$ cat config.mk
export PLATFORM = ihp-sg13g2
export DESIGN_NAME = mem_port_arbiter
export DESIGN_NICKNAME = d
export VERILOG_FILES = /design/src/rtl/mem_port_arbiter_pkg.sv /design/src/rtl/mem_port_arbiter_rr_grant2.sv /design/src/rtl/mem_port_arbiter.sv
export SDC_FILE = /design/constraint.sdc
export NUM_CORES = 1
export LEC_CHECK = 0
export BUFFER_PORTS_ARGS = -buffer_cell sg13g2_buf_4
export CORE_MARGIN = 24
export CORE_UTILIZATION = 51
export DETAILED_ROUTE_END_ITERATION = 10
export GPL_TIMING_DRIVEN = 0
export PLACE_DENSITY = 0.82
export SYNTH_ARGS = -nofsm -noshare
export SYNTH_HDL_FRONTEND = slang
export SYNTH_HIERARCHICAL = 1
export SYNTH_SLANG_ARGS = --single-unit
$ cat constraint.sdc
create_clock -name clock -period 1.4 [get_ports clock]
set_clock_uncertainty 0.05 [all_clocks]
set_input_delay 0.14 -clock clock [delete_from_list [all_inputs] [get_ports clock]]
set_output_delay 0.14 -clock clock [all_outputs]
set_load 0.1 [all_outputs]
$ cat src/rtl/mem_port_arbiter_pkg.sv
// mem_arb_pkg: shared types for mem_port_arbiter.
//   arb_state_t    - arbiter FSM states
//   grant_idx_t    - index of the upstream port that owns the downstream port
//   LAST_GRANT_RST - lastGrant value out of reset, so port 0 wins the first tie
package mem_arb_pkg;

    typedef enum logic [1:0] {
        IDLE    = 2'd0,
        BUSY    = 2'd1,
        DONE    = 2'd2,
        RELEASE = 2'd3
    } arb_state_t;

    typedef logic grant_idx_t;

    localparam grant_idx_t LAST_GRANT_RST = 1'b1;

endpackage

$ cat src/rtl/mem_port_arbiter_rr_grant2.sv
// rr_grant2: combinational 2-way round-robin picker.
//   req[1:0]   - pending requests
//   lastGrant  - port granted most recently
//   grantIdx   - selected port (only meaningful when grantValid)
//   grantValid - at least one request pending
import mem_arb_pkg::*;

module rr_grant2 (
    input  logic [1:0] req,
    input  grant_idx_t lastGrant,
    output grant_idx_t grantIdx,
    output logic       grantValid
);

    always_comb begin
        grantValid = |req;
        // On a tie the port that did not go last wins; otherwise the sole requester.
        if (&req) grantIdx = ~lastGrant;
        else      grantIdx = req[1];
    end

endmodule

$ cat src/rtl/mem_port_arbiter.sv
// mem_port_arbiter: shares one lower-level memory port between two upstream
// clients using the level-held enable / complete handshake on both sides.
// Round-robin grant, one transaction in flight. Downstream enable is dropped
// for at least one cycle between transactions so the lower level resets.
//
// Ports:
//   clock, reset                 - single clock, synchronous active-high reset
//   addrIn0/1, dataUpIn0/1,
//   writeIn0/1, enableIn0/1      - upstream requests
//   dataUpOut0/1, complete0/1    - upstream responses
//   addrOut, dataDownOut,
//   writeOut, enableOut          - downstream request
//   dataDownIn, fetchReceive,
//   writeCompleteIn              - downstream response
//   timeoutErr                   - one-cycle pulse on watchdog expiry
//
// Optional: define ARB_TIMEOUT_EN to add a BUSY watchdog of TIMEOUT_CYCLES
// cycles and the timeoutErr port. Without it BUSY waits indefinitely.
import mem_arb_pkg::*;

module mem_port_arbiter #(
    parameter int ADDR_LENGTH    = 10,
    parameter int DATA_WIDTH     = 64,
    parameter int TIMEOUT_CYCLES = 255
) (
    input  logic                   clock,
    input  logic                   reset,
    input  logic [ADDR_LENGTH-1:0] addrIn0,
    input  logic [ADDR_LENGTH-1:0] addrIn1,
    input  logic [DATA_WIDTH-1:0]  dataUpIn0,
    input  logic [DATA_WIDTH-1:0]  dataUpIn1,
    input  logic                   writeIn0,
    input  logic                   writeIn1,
    input  logic                   enableIn0,
    input  logic                   enableIn1,
    output logic [DATA_WIDTH-1:0]  dataUpOut0,
    output logic [DATA_WIDTH-1:0]  dataUpOut1,
    output logic                   complete0,
    output logic                   complete1,
    output logic [ADDR_LENGTH-1:0] addrOut,
    output logic [DATA_WIDTH-1:0]  dataDownOut,
    output logic                   writeOut,
    output logic                   enableOut,
    input  logic [DATA_WIDTH-1:0]  dataDownIn,
    input  logic                   fetchReceive,
    input  logic                   writeCompleteIn
`ifdef ARB_TIMEOUT_EN
    ,
    output logic                   timeoutErr
`endif
);

    if (TIMEOUT_CYCLES < 1) begin : gBadTimeout
        $error("TIMEOUT_CYCLES must be at least 1");
    end

    // Upstream ports gathered into indexable arrays so the owner can select.
    logic [1:0][ADDR_LENGTH-1:0] addrIn;
    logic [1:0][DATA_WIDTH-1:0]  dataUpIn;
    logic [1:0]                  writeIn;
    logic [1:0]                  enableIn;

    assign addrIn   = {addrIn1, addrIn0};
    assign dataUpIn = {dataUpIn1, dataUpIn0};
    assign writeIn  = {writeIn1, writeIn0};
    assign enableIn = {enableIn1, enableIn0};

    arb_state_t state, stateNext;
    grant_idx_t lastGrant, lastGrantNext;
    grant_idx_t pickIdx;
    logic       pickValid;

    logic [1:0][DATA_WIDTH-1:0] dataUpReg, dataUpNext;
    logic [1:0]                 completeReg, completeNext;
    logic [ADDR_LENGTH-1:0]     addrNext;
    logic [DATA_WIDTH-1:0]      dataDownNext;
    logic                       writeNext;
    logic                       enableNext;

    // lastGrant doubles as the current owner while a transaction is live.
    logic respDone;
    logic abortReq;
    logic timeoutHit;

    assign respDone = writeOut ? writeCompleteIn : fetchReceive;
    assign abortReq = ~enableIn[lastGrant];

    rr_grant2 uPick (
        .req        (enableIn),
        .lastGrant  (lastGrant),
        .grantIdx   (pickIdx),
        .grantValid (pickValid)
    );

`ifdef ARB_TIMEOUT_EN
    localparam int CNT_W = $clog2(TIMEOUT_CYCLES + 1);

    logic [CNT_W-1:0] toCnt;
    logic             timeoutErrNext;

    // Counts BUSY cycles starting at 0 in the first one; the hit fires in
    // the TIMEOUT_CYCLES-th BUSY cycle, which always leaves BUSY.
    always_ff @(posedge clock) begin
        if (reset || state != BUSY) toCnt <= '0;
        else                        toCnt <= toCnt + CNT_W'(1);
    end

    assign timeoutHit = (state == BUSY) && (toCnt == CNT_W'(TIMEOUT_CYCLES - 1));
`else
    assign timeoutHit = 1'b0;
`endif

    // State register
    always_ff @(posedge clock) begin
        if (reset) state <= IDLE;
        else       state <= stateNext;
    end

    // Next-state logic
    always_comb begin
        stateNext = state;
        case (state)
            IDLE:    if (pickValid) stateNext = BUSY;
            BUSY: begin
                // A requester that walks away wins over a same-cycle response.
                if (abortReq)                    stateNext = RELEASE;
                else if (respDone || timeoutHit) stateNext = DONE;
            end
            DONE:    if (abortReq) stateNext = RELEASE;
            RELEASE: stateNext = IDLE;
            default: stateNext = IDLE;
        endcase
    end

    // Output logic: next values for all registered outputs
    always_comb begin
        lastGrantNext = lastGrant;
        addrNext      = addrOut;
        dataDownNext  = dataDownOut;
        writeNext     = writeOut;
        enableNext    = enableOut;
        dataUpNext    = dataUpReg;
        completeNext  = completeReg;
`ifdef ARB_TIMEOUT_EN
        timeoutErrNext = 1'b0;
`endif
        case (state)
            IDLE: begin
                if (pickValid) begin
                    lastGrantNext = pickIdx;
                    addrNext      = addrIn[pickIdx];
                    dataDownNext  = dataUpIn[pickIdx];
                    writeNext     = writeIn[pickIdx];
                    enableNext    = 1'b1;
                end
            end
            BUSY: begin
                if (abortReq) begin
                    enableNext = 1'b0;
                end else if (respDone) begin
                    enableNext              = 1'b0;
                    completeNext[lastGrant] = 1'b1;
                    if (!writeOut) dataUpNext[lastGrant] = dataDownIn;
                end else if (timeoutHit) begin
                    enableNext              = 1'b0;
                    completeNext[lastGrant] = 1'b1;
                    dataUpNext[lastGrant]   = '0;
`ifdef ARB_TIMEOUT_EN
                    timeoutErrNext          = 1'b1;
`endif
                end
            end
            DONE: begin
                if (abortReq) completeNext[lastGrant] = 1'b0;
            end
            RELEASE: begin
                enableNext = 1'b0;
            end
            default: begin
                enableNext   = 1'b0;
                completeNext = '0;
            end
        endcase
    end

    always_ff @(posedge clock) begin
        if (reset) begin
            lastGrant   <= LAST_GRANT_RST;
            addrOut     <= '0;
            dataDownOut <= '0;
            writeOut    <= 1'b0;
            enableOut   <= 1'b0;
            dataUpReg   <= '0;
            completeReg <= '0;
        end else begin
            lastGrant   <= lastGrantNext;
            addrOut     <= addrNext;
            dataDownOut <= dataDownNext;
            writeOut    <= writeNext;
            enableOut   <= enableNext;
            dataUpReg   <= dataUpNext;
            completeReg <= completeNext;
        end
    end

`ifdef ARB_TIMEOUT_EN
    always_ff @(posedge clock) begin
        if (reset) timeoutErr <= 1'b0;
        else       timeoutErr <= timeoutErrNext;
    end
`endif

    assign dataUpOut0 = dataUpReg[0];
    assign dataUpOut1 = dataUpReg[1];
    assign complete0  = completeReg[0];
    assign complete1  = completeReg[1];

endmodule

Yosys cells after proc, flatten, opt, wreduce, memory -nomap -nowiden
Index checks and enable logic that the tools add are counted.
{"block": "op_classes", "n_addsub": 0, "multipliers": 0, "div_mod_pow": 0, "magnitude_cmp": 3, "n_eq_ne": 8, "shift": 0, "muxes": 30, "bitwise_logic": 5, "n_reduce_logical": 11}
{"operator": "$mux W128", "count": 2}
{"operator": "$mux W64", "count": 3}
{"operator": "$bwmux W128", "count": 1}
{"operator": "$demux W64 S1", "count": 1}
{"operator": "$mux W10", "count": 2}
{"operator": "$mux W2", "count": 7}
{"operator": "$mux W1", "count": 10}
{"operator": "$ne A2 B2 Y1 const B", "count": 4}
{"operator": "$pmux W2 S4", "count": 1}
{"operator": "$reduce_and A4 Y1", "count": 2}
{"operator": "$reduce_and A3 Y1", "count": 2}
{"operator": "$eq A2 B2 Y1 const B", "count": 2}
{"operator": "$lt A1 B2 Y1 const B", "count": 2}
{"operator": "$pmux W2 S2", "count": 1}
{"operator": "$reduce_and A2 Y1", "count": 2}
{"operator": "$ne A3 B3 Y1 const B", "count": 1}
{"operator": "$pmux W1 S3", "count": 1}
{"operator": "$reduce_bool A3 Y1", "count": 1}
{"operator": "$and A2 B2 Y2", "count": 1}
{"operator": "$eq A2 B1 Y1 const B", "count": 1}
{"operator": "$logic_not A2 Y1", "count": 1}
{"operator": "$not A1 Y1", "count": 2}
{"operator": "$not A2 Y2", "count": 1}
{"operator": "$or A2 B2 Y2", "count": 1}
{"operator": "5 further kinds", "count": 5}
{"block": "totals", "reg_bits": 209, "latchBits": 0, "ramBits": 0, "mem_bits_ro": 0, "inputBits": 220, "output_inout_bits": 206, "word_cells": 66, "n_memories": 0}

Longest topological paths before layout
{"block": "logic_depth", "ltp_word": 8, "ltp_mapped": 8, "ltp_nobuf": 5}

Hierarchy
The synthesis kept the hierarchy.
{"mod": "mem_port_arbiter", "instances": 1, "cells_each": 956, "area_each_um2": 19332.4, "seq_area_each_um2": 10238.7}
{"mod": "rr_grant2", "instances": 1, "cells_each": 3, "area_each_um2": 23.6, "seq_area_each_um2": 0.0}

Least setup slack after synthesis
OpenSTA, ideal clock, no wires.
{"block": "synth_timing", "kind": "register to register", "start": "register writeOut", "end": "register dataUpReg (netlist bit dataUpOut0[10])", "setup_time_ns": 0.122, "t_arrival_ns": 1.051, "required_ns": 1.228, "setup_slack_ns": 0.177, "stages_incl_launch_ff": 6, "n_path_buf": 2, "cell_sequence": "dfrbpq_1 > nor2b_2 > and4_1 > buf_8 > buf_16 > mux2_1"}
{"block": "synth_via", "elab_chain_cells": 2, "word_cells_on_any_way": 3}
{"item": "start: declaration", "line": "mem_port_arbiter.sv:42", "source": "output logic writeOut,"}
{"item": "start signal: assignment", "line": "mem_port_arbiter.sv:199", "source": "writeOut <= writeNext;"}
{"item": "$mux W1 / $not A1 Y1 (equally long branches)"}
{"item": "$reduce_and A4 Y1 (no line) (*)"}
{"item": "end signal: assignment", "line": "mem_port_arbiter.sv:201", "source": "dataUpReg <= dataUpNext;"}
{"item": "end: declaration", "line": "mem_port_arbiter.sv:73", "source": "logic [1:0][DATA_WIDTH-1:0] dataUpReg, dataUpNext;"}
Mark *: on every way between the ends. The rest lies on a longest branch, timed or not.
A chain may end at the register's enable or synchronous reset.

Final worst setup path
{"block": "layout_timing", "start": "register state[0]", "end": "register dataDownOut[2]"}
{"block": "layout_via", "elab_chain_cells": 2}
{"item": "start: declaration", "line": "mem_port_arbiter.sv:68", "source": "arb_state_t state, stateNext;"}
{"item": "start signal: assignment", "line": "mem_port_arbiter.sv:116", "source": "else state <= stateNext;"}
{"item": "$logic_not A2 Y1", "line": "mem_port_arbiter.sv:147", "source": "case (state)"}
{"item": "$reduce_and A2 Y1 (no line)"}
{"item": "end signal: assignment", "line": "mem_port_arbiter.sv:198", "source": "dataDownOut <= dataDownNext;"}
{"item": "end: declaration", "line": "mem_port_arbiter.sv:41", "source": "output logic [DATA_WIDTH-1:0] dataDownOut,"}
No other way between the ends.

==> metrics.txt <==
critical path class flop to flop; status complete, no violations; Worst-Margin Slew 0.222 ns; worst r2r src state[0]; #FFs+latches synth 209; CTS tree done; PortBufs 424; critical path fanouts, max 8; largest net degree at the start of global routing 9; HP Start dataDownIn[54]; Tap Cells 0; Worst setup startpoint state[0]; via-per-instance ratio 5.42; I/O pins 426; Worst Path Buf+Inv 6; # DRC 0; clock slew seen by the registers of the worst setup and hold paths 0.03 ns; Worst EP arrival 1.50 ns; Worst EP required 1.53 ns; Sink Count 209; Post-DP HPWL 48100 um; RSZ-0062 raised after global routing yes; antenna violations before repair 0; number of max-cap violations 0; hold crit path type input port to flop; Core ar. 36700 um2; Critical-path top delay cell dfrbpq_2; clock latency on the worst-skew pair 0.31 ns; Via Count 9290; number of cells on the critical path 9; total CTS buffers 32; min cycle time layout 1.37 ns; drt first pass iters 4; Overflow after GRT 0; Tot Pwr 0.0177 W; vias in the first global route 9722; H-tree levels 2; share of cells above drive strength 1 31.6%; worst-case reg-to-reg path depth 9; CP Capture Type flop; pins over their fanout limit 0; average wire per cell in the routed design 33.3 um; Ant. Diodes 0; clock buffer depth 3; Crit path max-delay family buffers and inverters; fillers 1435; Max-slew headroom 91.2%; Tot GR Track Use 12.4%; reg2reg end dataDownOut[2]; Yosys warning count 4; pre-CTS setup slack -0.599 ns; Synth Cell Area 19400 um2; effective utilization at floorplan 52.7%; GPL Wtd Cong 0.658; Vert. Die Dim 243 um; post-synthesis cell count 959; final worst-path cycle share 98.0%; Util after Layout 80.2%; Peak VDD IR 13400 uV; Syn-to-layout area delta 52.2%; CTS Root Buffer Type buf_8; Fmax 0.729 GHz; Antenna Nets Post-Route 0; sequential cell area fraction in the yosys report 52.9%; Startpoint Class flop; syn_area_per_cell 20.2 um2; Crit path top cell by count buf_2; Leak 739 nW; die width 243 um; 1st-iter DRT viols 701; setup violators final 0; Routed WL 57100 um; worst setup margin 0.0287 ns; Core Rows 50; first-pass GRT wire length 80400 um; Worst Setup EP dataDownOut[2]; Worst R2R Setup Slack 0.03 ns; power density cells 600 nW/um2; max-slew violations 0; fin nets 1933; die area 59000 um2; crit path cell chain buf_16, or2_1, buf_2, buf_2, buf_2, buf_2, buf_1, nor3_1, nor3_2; endpoints failing hold 0; Synth cell types 25; CP peak stage delay 0.19 ns
-- placed cells by master, fill, tap and decap left out, types with 6 or more instances in the layout --
| cell | instances |
|---|---|
| buf_4 | 446 |
| nor3_1 | 144 |
| buf_16 | 43 |
| a21oi_1 | 77 |
| o21ai_1 | 6 |
| buf_8 | 16 |
| dfrbpq_1 | 208 |
| inv_1 | 6 |
| buf_2 | 26 |
| nor3_2 | 6 |
| buf_1 | 106 |
| tiehi | 209 |
| mux2_1 | 205 |
| nor2b_1 | 194 |
-- power breakdown --
| part | total, W | switching [W] | internal [W] |
|---|---|---|---|
| Sequential | 0.00877 | 0.000155 | 0.00862 |
| Combinational | 0.00387 | 0.00244 | 0.00143 |
| Clock | 0.00503 | 0.00177 | 0.00325 |
-- final cells by class --
type	instances	area (um2)	area share, %
Sequential cell	209	10200	34.8
Multi-Input combinational cell	653	7860	26.7
Timing Repair Buffer	512	7090	24.1
Tie cell	209	1520	5.15
Clock buffer	34	1430	4.87
Buffer	91	1280	4.36
Inverter	5	27.2	0.0924
Clock inverter	1	5.44	0.0185
-- routing by layer --
metal	global-route usage, %	wire (um)
Metal5	0	1
Metal4	0.423	1870
Metal3	19.3	25000
Metal2	31.0	30200
-- through the flow --
stage,cell area [um2],hold slack (ns),instances,setup TNS [ns]
6_report,29500,0.0537,1714,0
3_5_place_dp,27600,0.235,1675,-69.56
2_1_floorplan,20900,0.284,1167,0
5_1_grt,29500,0.0284,1714,-0.0478
4_1_cts,29300,0.0297,1713,0
3_3_place_gp,27000,0.232,1591,0
-- worst register-to-register path: cells and delay by family (launching register included) --
family | cells | stage delay, ns
buffers and inverters | 6 | 0.67
flip-flops | 1 | 0.19
AND/OR/NAND/NOR | 3 | 0.33
-- registers in the layout (all words and copies together) (netlist names) --
signal / count
enableOut: 1
addrOut: 10
writeOut: 1
lastGrant: 1
state: 2
dataUpOut0: 64
dataDownOut: 64
completeReg: 2
dataUpOut1: 64
-- Yosys cell counts --
| cell type | instances | share of area (%) |
|---|---|---|
| a21oi_1 | 78 | 3.7 |
| nand2b_1 | 3 | 0.14 |
| mux2_1 | 205 | 19 |
| tiehi | 1 | 0.037 |
| and2_1 | 1 | 0.047 |
| dfrbpq_1 | 209 | 53 |
| nand2_1 | 1 | 0.037 |
| and3_1 | 1 | 0.066 |
| nor2b_1 | 194 | 9.1 |
| buf_1 | 49 | 1.8 |
| nand4_1 | 2 | 0.11 |
| nand3_1 | 3 | 0.14 |
| or2_1 | 3 | 0.14 |
| and4_1 | 1 | 0.075 |
| inv_1 | 5 | 0.14 |
| buf_16 | 13 | 3.0 |
| nor2_1 | 1 | 0.037 |
| buf_2 | 22 | 1.0 |
| buf_8 | 3 | 0.37 |
| nor2b_2 | 2 | 0.13 |
| buf_4 | 4 | 0.30 |
| o21ai_1 | 6 | 0.28 |
| a221oi_1 | 1 | 0.075 |
| nand3b_1 | 1 | 0.066 |
| nor3_1 | 150 | 7.0 |
-- cells by family after synthesis --
logic type             after synthesis  synth area share, %
flip-flops                         209                 52.9
AND/OR/NAND/NOR                    363                 17.1
other                                1               0.0375
AO/OA/AOI/OAI                       85                 4.01
multiplexers                       205                 19.2
buffers and inverters               96                 6.72
-- worst min-delay path by stage --
stage / cells past startpoint / slack [ns] / end
after detailed placement: 2 / 0.24 / dataDownOut[8]
after floorplan: 3 / 0.28 / completeReg[0]
after global placement: 2 / 0.23 / dataDownOut[41]
after CTS: 3 / 0.03 / dataUpOut0[49]
final: 3 / 0.05 / dataUpOut1[54]
after global routing: 3 / 0.03 / dataUpOut0[42]
-- repair_timing --
action,in CTS,in global routing
setup endpoints to repair,175,92
setup buffers,3,1
gates resized for setup,53,17
pin swaps,2,1
hold buffers,0,0
(Power assumes the default switching activity.)
